**config.mk**
```make
export PLATFORM = ihp-sg13g2
export DESIGN_NAME = sound_arbiter
export DESIGN_NICKNAME = d
export VERILOG_FILES = /design/src/rtl/sound_arbiter.sv
export SDC_FILE = /design/constraint.sdc
export NUM_CORES = 1
export LEC_CHECK = 0
export BUFFER_PORTS_ARGS = -buffer_cell sg13g2_buf_2
export CAP_MARGIN = 20
export CORE_AREA = 18 18 81 84
export DETAILED_ROUTE_END_ITERATION = 16
export DIE_AREA = 0 0 99 102
export HOLD_SLACK_MARGIN = 0.12
export PLACE_DENSITY = 0.85
export RECOVER_POWER = 50
export SYNTH_ARGS = -nofsm -noshare
export SYNTH_HDL_FRONTEND = slang
export SYNTH_SLANG_ARGS = --single-unit
```
**constraint.sdc**
```tcl
create_clock -name vga_pix_clk -period 1.5 [get_ports vga_pix_clk]
set_clock_uncertainty 0.15 [all_clocks]
set_input_delay 0.225 -clock vga_pix_clk [delete_from_list [all_inputs] [get_ports vga_pix_clk]]
set_output_delay 0.225 -clock vga_pix_clk [all_outputs]
set_load 0.03 [all_outputs]
```
**src/rtl/sound_arbiter.sv**
```systemverilog
// Fixed-priority, preemptive arbiter that turns game-event sound requests into one sound_type for the audio block.
// Define SOUND_ARB_QUEUE_EN to queue lower-priority requests made during playback; by default they are dropped.
module sound_arbiter #(
    parameter int                          NUM_REQ   = 4,
    parameter int                          DUR_W     = 8,
    parameter logic [NUM_REQ*DUR_W-1:0]    DURATIONS = {8'd60, 8'd30, 8'd10, 8'd4},
    parameter int                          SOUND_W   = $clog2(NUM_REQ+1)
) (
    input  logic               vga_pix_clk,
    input  logic               rst,
    input  logic               frame_stb,
    input  logic [NUM_REQ-1:0] req,
    output logic [SOUND_W-1:0] sound_type,
    output logic [NUM_REQ-1:0] grant,
    output logic               busy
);

    localparam int IDX_W = (NUM_REQ > 1) ? $clog2(NUM_REQ) : 1;

    localparam logic ST_IDLE = 1'b0;
    localparam logic ST_PLAY = 1'b1;

    // Programmed length of requester idx; a zero entry still plays for one frame.
    function automatic logic [DUR_W-1:0] dur_of(input logic [IDX_W-1:0] idx);
        logic [DUR_W-1:0] d;
        d = '0;
        for (int i = 0; i < NUM_REQ; i++) begin
            if (idx == IDX_W'(i)) begin
                d = DURATIONS[i*DUR_W +: DUR_W];
            end
        end
        if (d == '0) begin
            d = DUR_W'(1);
        end
        return d;
    endfunction

    // Index of the lowest set bit, i.e. the highest-priority requester present.
    function automatic logic [IDX_W-1:0] lowest(input logic [NUM_REQ-1:0] v);
        logic [IDX_W-1:0] r;
        r = '0;
        for (int i = NUM_REQ - 1; i >= 0; i--) begin
            if (v[i]) begin
                r = IDX_W'(i);
            end
        end
        return r;
    endfunction

    function automatic logic [NUM_REQ-1:0] onehot(input logic [IDX_W-1:0] idx);
        logic [NUM_REQ-1:0] r;
        r = '0;
        for (int i = 0; i < NUM_REQ; i++) begin
            if (idx == IDX_W'(i)) begin
                r[i] = 1'b1;
            end
        end
        return r;
    endfunction

    logic               state;
    logic [IDX_W-1:0]   cur;
    logic [DUR_W-1:0]   cnt;
    logic [NUM_REQ-1:0] pend;

    logic               state_n;
    logic [IDX_W-1:0]   cur_n;
    logic [DUR_W-1:0]   cnt_n;
    logic [NUM_REQ-1:0] pend_n;
    logic [SOUND_W-1:0] sound_n;
    logic [NUM_REQ-1:0] grant_n;
    logic               busy_n;

    logic [NUM_REQ-1:0] act;
    logic [NUM_REQ-1:0] rest;
    logic [IDX_W-1:0]   cand;
    logic [IDX_W-1:0]   best_rest;
    logic               do_start;
    logic [IDX_W-1:0]   start_idx;

    assign act       = req | pend;
    assign cand      = lowest(act);
    assign rest      = act & ~onehot(cur);
    assign best_rest = lowest(rest);

    always_comb begin
        state_n   = state;
        cur_n     = cur;
        cnt_n     = cnt;
        sound_n   = sound_type;
        grant_n   = '0;
        busy_n    = busy;
        do_start  = 1'b0;
        start_idx = cand;

        case (state)
            ST_IDLE: begin
                if (|act) begin
                    do_start = 1'b1;
                end
            end
            default: begin
                if ((|act) && (cand < cur)) begin
                    do_start = 1'b1;
                end else if (req[cur]) begin
                    cnt_n   = dur_of(cur);
                    grant_n = onehot(cur);
                end else if (frame_stb) begin
                    if (cnt <= DUR_W'(1)) begin
                        // Hand straight over to the next waiting sound so the audio never drops to silence.
                        if (|rest) begin
                            do_start  = 1'b1;
                            start_idx = best_rest;
                        end else begin
                            state_n = ST_IDLE;
                            cnt_n   = '0;
                            sound_n = '0;
                            busy_n  = 1'b0;
                        end
                    end else begin
                        cnt_n = cnt - DUR_W'(1);
                    end
                end
            end
        endcase

        // A fresh start always loads the full duration, even if a frame strobe coincides.
        if (do_start) begin
            state_n = ST_PLAY;
            cur_n   = start_idx;
            cnt_n   = dur_of(start_idx);
            grant_n = onehot(start_idx);
            sound_n = SOUND_W'(start_idx) + SOUND_W'(1);
            busy_n  = 1'b1;
        end
    end

`ifdef SOUND_ARB_QUEUE_EN
    // Anything requested but not granted this cycle waits; repeats collapse into one bit.
    assign pend_n = (pend | req) & ~grant_n;
`else
    assign pend_n = '0;
`endif

    always_ff @(posedge vga_pix_clk or posedge rst) begin
        if (rst) begin
            state      <= ST_IDLE;
            cur        <= '0;
            cnt        <= '0;
            pend       <= '0;
            sound_type <= '0;
            grant      <= '0;
            busy       <= 1'b0;
        end else begin
            state      <= state_n;
            cur        <= cur_n;
            cnt        <= cnt_n;
            pend       <= pend_n;
            sound_type <= sound_n;
            grant      <= grant_n;
            busy       <= busy_n;
        end
    end

endmodule

```
## After elaboration in Yosys (flattened, before gate mapping)

Index checks and enable logic that the tools add are counted.

| cells by class | value |
|---|---|
| add/subtract/negate cells | 2 |
| magnitude comparators | 3 |
| equality and inequality tests | 10 |
| muxes and demuxes | 76 |
| bitwise gates (word level) | 2 |
| reductions and logical operators | 13 |

Operator list:

| operator | count |
|---|---|
| two-way mux 8 bit | 19 |
| two-way mux 1 bit | 29 |
| two-way mux 2 bit | 14 |
| two-way mux 3 bit | 9 |
| zero test 8 bit | 2 |
| two-way mux 4 bit | 4 |
| == test 2 bit (second input constant) | 4 |
| less-or-equal comparator 8 x 1 -> 1 bit (second input constant) | 1 |
| OR reduction 4 bit | 2 |
| subtractor 8 x 1 -> 8 bit (second input constant) | 1 |
| inequality test 2 bit (second input constant) | 3 |
| AND reduction 6 bit | 1 |
| nonzero test 2 bit | 3 |
| AND 4 bit | 1 |
| == test 2 x 1 -> 1 bit (second input constant) | 2 |
| zero test 2 bit | 2 |
| inequality test 4 bit (second input constant) | 1 |
| NOT 4 bit | 1 |
| AND reduction 4 bit | 1 |
| adder 2 x 1 -> 3 bit (second input constant) | 1 |
| < comparator 2 x 3 -> 1 bit (second input constant) | 1 |
| nonzero test 3 bit | 1 |
| binary-select mux 1 bit (select 2 bit) | 1 |
| < comparator 2 bit | 1 |
| logical AND 1 bit | 1 |

| storage, ports and cells | value |
|---|---|
| bits in registers | 19 |
| bits of input ports | 7 |
| output and inout port bits | 8 |
| logic and storage cells | 112 |

## Depth between registers and ports, before layout

Gate-level depths: netlist of run 1.

| depth | value |
|---|---|
| depth after elaboration | 23 |
| depth in mapped cells | 9 |
| depth with buffers taken out | 8 |

## Worst setup path after synthesis of run 1

Ideal clock, no wire load.

| path | value |
|---|---|
| path type | input to register |
| start point | input port req[0] |
| end point | register cnt[5] |
| library setup time | 0.132 ns |
| arrival | 1.135 ns |
| required time | 1.218 ns |
| setup slack | 0.083 ns |
| cell stages on the path | 9 |
| buffers on the path | 1 |
| cell sequence | buf_8 a21o_1 a221oi_1 or2_1 nor2b_2 and2_2 inv_4 nor3_2 a221oi_1 |

| between the ends | value |
|---|---|
| longest elaborated chain between the ends | 17 |
| elaborated cells between the ends (all ways) | 42 |
| classes of those cells | order compare: 1; eq/ne: 5; mux: 27; bitwise: 1; reduce/logical: 8 |

Ends and longest elaborated chain:

| what | RTL line | RTL |
|---|---|---|
| start: declaration | 12 | `input logic [NUM_REQ-1:0] req,` |
| AND 4 bit | 83 | `assign rest = act & ~onehot(cur);` |
| OR reduction 4 bit / two-way mux 2 bit (equally long branches) | 111, 43 |  |
| two-way mux 2 bit | 111 | `if (\|rest) begin` |
| two-way mux 2 bit | 109 | `if (cnt <= DUR_W'(1)) begin` |
| two-way mux 2 bit | 108 | `end else if (frame_stb) begin` |
| two-way mux 2 bit | 105 | `end else if (req[cur]) begin` |
| two-way mux 2 bit | 103 | `if ((\|act) && (cand < cur)) begin` |
| two-way mux 2 bit | 96 | `case (state)` |
| zero test 2 bit | 28 | `if (idx == IDX_W'(i)) begin` |
| two-way mux 3 bit | 28 |  |
| two-way mux 8 bit (3 in a row) | 28 |  |
| two-way mux 8 bit | 128 | `if (do_start) begin` |
| zero test 8 bit | 32 | `if (d == '0) begin` |
| two-way mux 8 bit | 32 |  |
| two-way mux 8 bit | 128 |  |
| end signal: assignment | 157 | `cnt <= cnt_n;` |
| end: declaration | 63 | `logic [DUR_W-1:0] cnt;` |

Parallel ways exist; a longest one is shown, timed or not. The select of a mux whose other input is x is not followed.
A chain may end at the register's enable or synchronous reset.

## Final worst setup path of run 1

| path | value |
|---|---|
| start point | register cnt[5] |
| end point | register cur[1] |

| between the ends | value |
|---|---|
| longest elaborated chain between the ends | 6 |
| elaborated cells between the ends (all ways) | 11 |
| classes of those cells | order compare: 1; mux: 10 |

Ends and longest elaborated chain:

| what | RTL line | RTL |
|---|---|---|
| less-or-equal comparator 8 x 1 -> 1 bit (*) | 109 |  |
| two-way mux 2 bit / two-way mux 1 bit (equally long branches) | 109 |  |
| two-way mux 2 bit / two-way mux 1 bit (equally long branches) | 108 |  |
| two-way mux 2 bit / two-way mux 1 bit (equally long branches) | 105 |  |
| two-way mux 2 bit / two-way mux 1 bit (equally long branches) | 103 |  |
| two-way mux 2 bit / two-way mux 1 bit (equally long branches) | 96 |  |
| end signal: assignment | 156 | `cur <= cur_n;` |
| end: declaration | 62 | `logic [IDX_W-1:0] cur;` |

Every way passes the cells marked *; elsewhere a longest branch is shown, timed or not.

==> summary.txt, run 1 <==
Yosys
  – Post-synth top flop: dfrbpq_1
  – Synth top area share: 42.1%
  – Syn_nets: 150
  – Sequential fraction of the synthesis area: 42.1%
  – Flip-flop and latch count after synthesis: 19
  – Top cells by area, synth: dfrbpq_1, a21oi_1, nor2_1
  – Most numerous cell in the Yosys netlist: dfrbpq_1
  – Yosys cell types: 32
  – Syn Inst Count: 143
  – Syn. warnings: 1
  – Largest area contributor in the netlist: dfrbpq_1
  – Synthesized area: ~2200 um2
  – Most frequent cells after synthesis: dfrbpq_1, nor2_1, a21oi_1, nor3_1, o21ai_1
  – Syn Area/Cell: 15.5 um2

Die
  – Row Count: 17
  – Initial core utilization: 55.1%
  – Core area: 4010 um2
  – Die Y: 102 um
  – I/O pin count: 15
  – Die Area: 10100 um2
  – N_taps: 0
  – Die Span X: 99 um

Routing
  – Wl on Metal2: 2.58 mm
  – WL Metal3: 1.79 mm
  – DRT Wirelength: 4.80 mm
  – Starting DRT DRC Count: 218
  – Routed wl Metal4: about 430 um
  – Drt drc: 0
  – Vias/cell: 6.44
  – Pre-antenna DRT Iters: 4
  – Drt wl/cell: 23.8 um
  – Antenna Nets Post-Route: 0
  – Via count: between 1000 and 1500

Setup path
  – Critical path endpoint: cur[1]
  – CP Capture Type: flip-flop
  – Critical path startpoint category: flip-flop
  – Arrival time at the worst endpoint: 1.39 ns
  – Reg-to-Reg End: cur[1]
  – Worst Path Max Fanout: 4
  – Crit path launch: cnt[5]
  – Reg2reg start: cnt[5]
  – Reg2Reg Depth: 8
  – Reg2Reg Setup Slack: ~0.027 ns
  – Critical Path RT: 1.41 ns
  – Setup CP Type: flip-flop to flip-flop

Cells and area
  – # diodes: 0
  – Share of cells above drive strength 1: approximately a quarter
  – Layout area overhead: 21.3%
  – Fillers: ~200
  – Final core occ: 66.9%
  – # nets final: 210

STA
  – Hold Worst Slack: 0.148 ns
  – Fmax: 0.679 GHz
  – Minimum clock period: 1.47 ns
  – RSZ-0062 raised after global routing: true
  – Max Slew Vio Count: 0
  – Slew margin rel.: between 80% and 90%
  – Fin. Hold Viols: 0
  – Final setup fails: 0
  – Worst-margin pin slew: 0.333 ns
  – Pins over their fanout limit: 0
  – Tcrit/Tclk final: 98.2%

Outcome
  – Status: complete, no violations

Power
  – Int Power: 1.39 mW
  – Leak: 98.4 nW
  – Max rail drop VDD: 7.33 mV
  – Switch Pwr: 0.742 mW
  – Comb power frac: 46.3%
  – Reg power frac: 45.4%
  – Clock share of power: 8.3%
  – Power Density: 797 nW/um2
  – Sw frac: 34.7%

Clocking
  – Clock transition at path regs: 0.06 ns
  – CTS tree: built
  – CTS Buf Count: 5
  – Root Driver: buf_2
  – CTS Buffer Depth: 2
  – Clk sinks: 19
  – Worst-Skew Late Latency: 0.19 ns
  – CTS HTree Levels: 2

Global route
  – GR Overflow Total: 0
  – Vias in the first global route: ~1200
  – Global Route Usage Sum: between 6 and 7%
  – Initial antenna violation count: 0
  – First-pass GRT wire length: 7.55 mm
  – Largest net degree at the start of global routing: 9

Place
  – Gpl congestion: between 0.4 and 0.5
  – Port Buffers: 14
  – Detailed placement HPWL: 3.63 mm

Min path
  – Hold Crit Class: flip-flop to flip-flop

Job
  – Max_cap viols: 0
repair_timing:
action                                  4_1_cts  5_1_grt
endpoints found under the hold margin         2        0
setup buffers                                 3        6
hold buffers                                  2        0
pin swaps                                     2       14
resized for setup                             0       13
endpoints found under the setup margin       14       16
state kept, by name (all words and copies together), names as in the netlist:
signal	flops
busy	1
cnt	8
cur	2
grant	4
sound_type	3
state	1
cell type report:
cell class	instances	area (um2)	area share, %
inverter	10	61.7	2.30
clock inverter	1	5.44	0.203
multi-input combinational	107	1130	42.2
clock buffer	5	45.4	1.69
timing repair buffer	60	501	18.7
sequential	19	938	35.0
critical path: stages (launching register included):
cell      delay, ns
dfrbpq_2       0.20
nor4_2         0.17
nand4_1        0.15
buf_2          0.12
nor3_2         0.15
a21oi_2        0.10
buf_2          0.10
or3_1          0.15
o21ai_1        0.04
per-stage QoR:
step                      cells  instance area [um2]  power (mW)   TNS, ns  setup slack, ns
after floorplan             143                 2210        1.57         0           0.0831
after global placement      185                 2490        1.81  -0.00779         -0.00779
after CTS                   196                 2590        2.05         0          0.00721
after detailed placement    185                 2490        1.86    -0.553          -0.0711
after global routing        202                 2680        2.28    -0.827          -0.0882
final                       202                 2680        2.14         0           0.0265
power groups by stage:
stage          clock (mW)  sequential [mW]  combinational (mW)
3_5_place_dp            0            0.971               0.888
2_1_floorplan           0            0.997               0.575
5_1_grt             0.206            0.980                1.10
3_3_place_gp            0            0.967               0.846
6_report            0.177            0.970               0.990
4_1_cts             0.182            0.959               0.907
layer usage:
metal	part of all wire (%)	GRT usage [%]	vias to the layer above
Metal1	-	-	643
Metal2	54	18.6	582
Metal3	37	8.96	75
Metal4	9.0	0.658	0
Metal5	0	0	-
logic make-up (layout without fill, tap and decap cells):
kind of cell	after synthesis	after routing	synth area share, %
AOI/OAI and AO/OA	39	39	18.6
buffers and inverters	17	76	8.13
DFF	19	19	42.1
muxes	3	3	3.37
and+or+nand+nor	65	65	27.8
cell usage in the layout, fill, tap and decap left out, drive strengths merged:
cell         netlist  routed
nor2              16      16
mux4               1       1
and2               4       4
a21oi             16      16
nand2              5       5
dlygate4sd3        0       2
dfrbpq            19      19
mux2               2       2
nand3b             1       1
a22oi              1       1
or3                1       1
nand4              3       3
buf                7      63
or2                5       5
inv               10      11
nand3              3       3
nor2b              3       3
nand2b             4       4
a221oi             4       4
and3               1       1
nor4               4       4
nor3              14      14
or4                1       1
a21o               6       6
o21ai             12      12
worst min path at each step:
stage                   from  cells after the start       endpoint  slack (ns)
2_1_floorplan         req[0]                      0       grant[0]        0.11
3_3_place_gp          cnt[7]                      2         cnt[7]        0.13
3_5_place_dp   sound_type[0]                      2  sound_type[0]        0.13
4_1_cts               req[1]                      3         cnt[2]        0.14
5_1_grt               req[1]                      3         cnt[2]        0.13
6_report       sound_type[0]                      2  sound_type[0]        0.15
Power figures use the tool's default switching activity.
==> inputs of run 2 (changes only) <==
--- a/config.mk
+++ b/config.mk
@@ -8,11 +8,13 @@
 export BUFFER_PORTS_ARGS = -buffer_cell sg13g2_buf_2
 export CAP_MARGIN = 20
 export CORE_AREA = 18 18 81 84
+export CTS_BUF_LIST = sg13g2_buf_16
 export DETAILED_ROUTE_END_ITERATION = 16
 export DIE_AREA = 0 0 99 102
 export HOLD_SLACK_MARGIN = 0.12
 export PLACE_DENSITY = 0.85
 export RECOVER_POWER = 50
+export SETUP_SLACK_MARGIN = 0.15
 export SYNTH_ARGS = -nofsm -noshare
 export SYNTH_HDL_FRONTEND = slang
 export SYNTH_SLANG_ARGS = --single-unit
==> summary.txt, run 2 (synthesis gave the netlist of run 1 again) <==
Outcome
  – Status: complete, no violations (unchanged)

Cells and area
  – Fillers: 171 (was 199)
  – Layout area overhead: 30.0% (was 21.3%)
  – Commonest non-fill, non-tap cells in the layout: buf_1, buf_2, dfrbpq_1 (was buf_1, buf_2, nor2_1, dfrbpq_1, o21ai_1)
  – # nets final: 209 (was 210)
  – # diodes: 0 (unchanged)
  – Leading cell type in the layout, fill and taps excluded: buf_1 (unchanged)
  – Share of cells above drive strength 1: 23.9% (was 23.8%)
  – Number of flip-flops in the largest register: 8 (unchanged)
  – Top flop regs: cnt: 8 flops, grant: 4 flops, sound_type: 3 flops (unchanged)
  – Biggest register: cnt (unchanged)

Job
  – Max_cap viols: 0 (unchanged)

Routing
  – Via count: 1307 (was 1300)
  – Antenna Nets Post-Route: 0 (unchanged)
  – Pre-antenna DRT Iters: 4 (unchanged)
  – Drt drc: 0 (unchanged)
  – Starting DRT DRC Count: 175 (was 218)
  – Vias/cell: 6.50 (was 6.44)
  – Drt wl/cell: 24.5 um (was 23.8 um)
  – DRT Wirelength: 4.93 mm (was 4.80 mm)

Die
  – Die Span X: 99 um (unchanged)
  – N_taps: 0 (unchanged)
  – Row Count: 17 (unchanged)
  – I/O pin count: 15 (unchanged)
  – Core area: 4010 um2 (unchanged)
  – Initial core utilization: 55.1% (unchanged)
  – Die Y: 102 um (unchanged)
  – Die Area: 10100 um2 (unchanged)

STA
  – Final setup fails: 0 (unchanged)
  – PnR worst setup slack: 0.0790 ns (was 0.0265 ns)
  – RSZ-0062 raised after global routing: true (unchanged)
  – Fin. Hold Viols: 0 (unchanged)
  – Worst-margin pin slew: 0.322 ns (was 0.333 ns)
  – Slew margin rel.: 87.2% (was 86.7%)
  – Tcrit/Tclk final: 94.7% (was 98.2%)
  – Pins over their fanout limit: 0 (unchanged)
  – Max Slew Vio Count: 0 (unchanged)
  – Minimum clock period: 1.42 ns (was 1.47 ns)
  – Fmax: 0.704 GHz (was 0.679 GHz)
  – Hold Worst Slack: 0.138 ns (was 0.148 ns)

Setup path
  – Reg2Reg Depth: 8 (unchanged)
  – Setup CP Type: flip-flop to flip-flop (unchanged)
  – Arrival time at the worst endpoint: 1.28 ns (was 1.39 ns)
  – Critical Path RT: 1.36 ns (was 1.41 ns)
  – Worst Path Max Fanout: 5 (was 4)
  – CP Capture Type: flip-flop (unchanged)
  – Critical path startpoint category: flip-flop (unchanged)

Power
  – Int Power: 1.84 mW (was 1.39 mW)
  – Design Power: 2.66 mW (was 2.14 mW)
  – Max rail drop VDD: 13.7 mV (was 7.33 mV)
  – Switch Pwr: 0.825 mW (was 0.742 mW)
  – Clock share of power: 24.6% (was 8.3%)
  – Leak: 95.1 nW (was 98.4 nW)
  – Comb power frac: 38.4% (was 46.3%)
  – Sw frac: 31.0% (was 34.7%)
  – Reg power frac: 37.0% (was 45.4%)
  – Power Density: 927 nW/um2 (was 797 nW/um2)

Place
  – Detailed placement HPWL: 3.53 mm (was 3.63 mm)
  – Gpl congestion: 0.503 (was 0.480)
  – Port Buffers: 14 (unchanged)
  – DP Worst Slack: -0.0310 ns (was -0.0711 ns)

Global route
  – Vias in the first global route: 1281 (was 1235)
  – GR Overflow Total: 0 (unchanged)
  – Largest net degree at the start of global routing: 9 (unchanged)
  – Global Route Usage Sum: 7.08% (was 6.79%)
  – First-pass GRT wire length: 7.93 mm (was 7.55 mm)
  – Initial antenna violation count: 0 (unchanged)

Clocking
  – Clk sinks: 19 (unchanged)
  – Root Driver: buf_16 (was buf_2)
  – CTS Buffer Depth: 2 (unchanged)
  – Worst-Skew Late Latency: 0.13 ns (was 0.19 ns)
  – CTS HTree Levels: 2 (unchanged)
  – CTS Hold Bufs: 0 (was 2)
  – CTS Buf Count: 5 (unchanged)
  – CTS tree: built (unchanged)
  – Clock transition at path regs: 0.02 ns (was 0.06 ns)

Min path
  – Hold Crit Class: flip-flop to flip-flop (unchanged)
  – Hold depth: 2 (unchanged)
run 2: cell types whose count changed in the layout (fill, tap and decap cells not counted), sizes merged:
cell and change:
dlygate4sd3 -2, buf +1
run 2: worst max-delay path, cell delays in order (launching register included):
cell and delay, ns:
dfrbpq_1 0.18, nor4_2 0.17, nand4_1 0.14, buf_2 0.12, nor3_2 0.14, a21oi_2 0.11, buf_2 0.11, and3_1 0.08
a21o_1 0.10
run 2: power by group through the flow:
| stage | logic (mW) | registers [mW] | clock network (mW) |
|---|---|---|---|
| 2_1_floorplan | 0.606 | 0.998 | 0 |
| 3_3_place_gp | 0.820 | 0.969 | 0 |
| 3_5_place_dp | 0.853 | 0.975 | 0 |
| 4_1_cts | 0.967 | 0.977 | 0.662 |
| 5_1_grt | 1.12 | 0.997 | 0.688 |
| 6_report | 1.02 | 0.985 | 0.655 |
run 2: area by class of cell:
| cell class | instances | area (um2) | share of cell area [%] |
|---|---|---|---|
| inverters | 10 | 61.7 | 2.15 |
| clock inverters | 1 | 5.44 | 0.190 |
| flip-flops and latches | 19 | 936 | 32.6 |
| clock buffers | 5 | 227 | 7.90 |
| multi-input cells | 107 | 1160 | 40.6 |
| repair buffers | 59 | 477 | 16.6 |
run 2: routing by layer:
metal / up-vias / track usage, % / routed length, um
Metal5: - / 0 / 0
Metal4: 0 / 0.423 / 432
Metal3: 79 / 9.40 / 1800
Metal2: 582 / 19.6 / 2700
Metal1: 646 / - / -
run 2: path summary, 6_finish.rpt:
path / start / to / slack (ns)
max: cnt[5] / sound_type[1] / 0.08
min: sound_type[0] / sound_type[0] / 0.14
max reg2reg: cnt[5] / sound_type[1] / 0.08
min reg2reg: sound_type[0] / sound_type[0] / 0.14
max in group asynchronous: rst / cnt[7] / 0.66
min in group asynchronous: rst / cur[0] / 0.23
run 2: through the flow:
| stage | utilization, % | area [um2] | cells | TNS [ns] |
|---|---|---|---|---|
| after global placement | 61.2 | 2450 | 180 | 0 |
| after global routing | 71.6 | 2870 | 201 | 0 |
| final | 71.6 | 2870 | 201 | 0 |
| after CTS | 70.7 | 2830 | 198 | 0 |
| after detailed placement | 61.2 | 2450 | 180 | -0.0759 |
| after floorplan | - | 2300 | 143 | 0 |
run 2: what timing repair did:
action / 4_1_cts / 5_1_grt
setup buffers: 12 / 3
pin swaps: 16 / 4
gates resized for setup: 14 / 8
hold endpoints to repair: 0 / 0
setup endpoints to repair: 17 / 18
==> inputs of run 3 (changes only) <==
--- a/config.mk
+++ b/config.mk
@@ -5,6 +5,7 @@
 export SDC_FILE = /design/constraint.sdc
 export NUM_CORES = 1
 export LEC_CHECK = 0
+export ABC_CLOCK_PERIOD_IN_PS = 1500
 export BUFFER_PORTS_ARGS = -buffer_cell sg13g2_buf_2
 export CAP_MARGIN = 20
 export CORE_AREA = 18 18 81 84
@@ -14,7 +15,6 @@
 export HOLD_SLACK_MARGIN = 0.12
 export PLACE_DENSITY = 0.85
 export RECOVER_POWER = 50
-export SETUP_SLACK_MARGIN = 0.15
 export SYNTH_ARGS = -nofsm -noshare
 export SYNTH_HDL_FRONTEND = slang
 export SYNTH_SLANG_ARGS = --single-unit
==> summary.txt, run 3 (synthesis gave the netlist of run 1 again) <==
Outcome
  – Status: complete, no violations (unchanged)

Cells and area
  – Top flop regs: cnt: 8 flops, grant: 4 flops, sound_type: 3 flops (unchanged)
  – # nets final: 209 (unchanged)
  – # diodes: 0 (unchanged)
  – Filler-free cell count of the finished design: 201 (unchanged)
  – Final core occ: 70.0% (was 71.6%)
  – Leading cell type in the layout, fill and taps excluded: buf_1 (unchanged)
  – Commonest non-fill, non-tap cells in the layout: buf_1, dfrbpq_1, nor2_1 (was buf_1, buf_2, dfrbpq_1)
  – Share of cells above drive strength 1: 17.9% (was 23.9%)
  – Sequential cell area: 936 um2 (unchanged)
  – Number of flip-flops in the largest register: 8 (unchanged)
  – Multi-input logic area: 1120 um2 (was 1160 um2)
  – Fillers: 187 (was 171)
  – Biggest register: cnt (unchanged)
  – Layout area overhead: 27.1% (was 30.0%)

Power
  – Int Power: 1.80 mW (was 1.84 mW)
  – Leak: 95.2 nW (was 95.1 nW)
  – Reg power frac: 37.4% (was 37.0%)
  – Sw frac: 31.0% (about the same)
  – Clock share of power: 25.0% (was 24.6%)
  – Max rail drop VDD: 5.88 mV (was 13.7 mV)
  – Comb power frac: 37.6% (was 38.4%)
  – Switch Pwr: 0.810 mW (was 0.825 mW)
  – Power Density: 929 nW/um2 (was 927 nW/um2)

Setup path
  – Arrival time at the worst endpoint: 1.31 ns (was 1.28 ns)
  – CP Capture Type: flip-flop (unchanged)
  – Critical path cell sequence: mux4_1 -> buf_2 -> nor3_2 -> a21oi_2 -> buf_1 -> and3_1 -> a21o_1 (was nor4_2 -> nand4_1 -> buf_2 -> nor3_2 -> a21oi_2 -> buf_2 -> and3_1 -> a21o_1)
  – Setup CP Type: flip-flop to flip-flop (unchanged)
  – Worst Path Max Fanout: 6 (was 5)
  – Largest stage delay on the critical path: 0.31 ns (was 0.18 ns)
  – CP max-delay cell: mux4_1 (was dfrbpq_1)
  – Critical Path RT: 1.37 ns (was 1.36 ns)
  – Critical path startpoint category: flip-flop (unchanged)

Global route
  – Initial antenna violation count: 0 (unchanged)
  – Largest net degree at the start of global routing: 9 (unchanged)
  – GR Overflow Total: 0 (unchanged)
  – First-pass GRT wire length: 7.52 mm (was 7.93 mm)
  – Vias in the first global route: 1216 (was 1281)
  – Global Route Usage Sum: 6.81% (was 7.08%)

Clocking
  – Clk sinks: 19 (unchanged)
  – CTS tree: built (unchanged)
  – CTS Buffer Depth: 2 (unchanged)
  – Worst-Skew Late Latency: 0.13 ns (about the same)
  – Root Driver: buf_16 (unchanged)
  – Clock transition at path regs: 0.02 ns (about the same)
  – CTS HTree Levels: 2 (unchanged)
  – CTS Hold Bufs: 0 (unchanged)
  – CTS Buf Count: 5 (unchanged)

Die
  – Die Area: 10100 um2 (unchanged)
  – Row Count: 17 (unchanged)
  – Initial core utilization: 55.1% (unchanged)
  – I/O pin count: 15 (unchanged)
  – Die Span X: 99 um (unchanged)
  – Die Y: 102 um (unchanged)
  – N_taps: 0 (unchanged)
  – Core area: 4010 um2 (unchanged)

Min path
  – Hold Crit Class: flip-flop to flip-flop (unchanged)

STA
  – Slew margin rel.: 86.0% (was 87.2%)
  – RSZ-0062 raised after global routing: true (unchanged)
  – Worst-margin pin slew: 0.351 ns (was 0.322 ns)
  – Max Slew Vio Count: 0 (unchanged)
  – Fin. Hold Viols: 0 (unchanged)
  – Pins over their fanout limit: 0 (unchanged)
  – Fin Setup TNS: 0 ns (unchanged)
  – Hold Worst Slack: 0.133 ns (was 0.138 ns)
  – Final setup fails: 0 (unchanged)
  – Fmax: 0.691 GHz (was 0.704 GHz)
  – Tcrit/Tclk final: 96.5% (was 94.7%)
  – Minimum clock period: 1.45 ns (was 1.42 ns)

Place
  – Placed cell count: 185 (was 180)
  – Port Buffers: 14 (unchanged)
  – Gpl congestion: 0.480 (was 0.503)
  – Detailed placement HPWL: 3.63 mm (was 3.53 mm)

Routing
  – Vias/cell: 6.56 (was 6.50)
  – Drt drc: 0 (unchanged)
  – DRT Wirelength: 4.85 mm (was 4.93 mm)
  – Via count: 1318 (was 1307)
  – Antenna Nets Post-Route: 0 (unchanged)
  – Drt wl/cell: 24.1 um (was 24.5 um)
  – Starting DRT DRC Count: 227 (was 175)
  – Pre-antenna DRT Iters: 4 (unchanged)

Job
  – Max_cap viols: 0 (unchanged)
## run 3: stage by stage
step                      setup slack, ns  power [mW]  instance area, um2
after floorplan                    0.0831        1.57                2210
final                              0.0527        2.61                2810
after CTS                         0.00172        2.54                2750
after detailed placement          -0.0711        1.86                2490
after global placement           -0.00779        1.81                2490
after global routing              -0.0420        2.75                2810
## run 3: per-layer routing
metal	GRT usage (%)	up-vias	share of wire, %	routed length (um)
Metal1	-	644	-	-
Metal2	19.4	599	54	2620
Metal3	8.84	73	38	1820
Metal4	0.141	2	8.3	402
Metal5	0	-	0.041	2
## run 3: critical path, delay by kind of cell (launching register included)
family | cells | cell delay [ns]
AO/OA/AOI/OAI | 2 | 0.24
flip-flops | 1 | 0.21
multiplexers | 1 | 0.31
AND/OR/NAND/NOR | 2 | 0.21
buffers and inverters | 2 | 0.22
## run 3: layout make-up
cell class                 count  share of cell area [%]
multi-input combinational    107                    39.8
sequential                    19                    33.3
timing repair buffer          59                    16.4
clock buffer                   5                    8.07
inverter                      10                    2.20
clock inverter                 1                   0.194
## run 3: worst paths after layout
check	end	depth (start not counted)	slack [ns]	startpoint
min	sound_type[0]	2	0.13	sound_type[0]
max in group asynchronous	grant[1]	3	0.64	rst
min reg2reg	sound_type[0]	2	0.13	sound_type[0]
max reg2reg	sound_type[1]	7	0.05	cur[1]
max	sound_type[1]	7	0.05	cur[1]
min in group asynchronous	sound_type[0]	2	0.27	rst
## run 3: power by group through the flow
stage               Sequential [mW]  Combinational [mW]  Clock, mW
floorplan                     0.997               0.575          0
global placement              0.967               0.846          0
detailed placement            0.971               0.888          0
CTS                           0.967               0.918      0.658
global route                  0.989                1.08      0.679
finish                        0.978               0.981      0.652
## run 3: repair_timing
item | 4_1_cts | 5_1_grt
setup endpoints to repair | 12 | 16
pin swaps | 1 | 10
setup buffers | 4 | 7
gates cloned | 0 | 0
resized for setup | 0 | 8
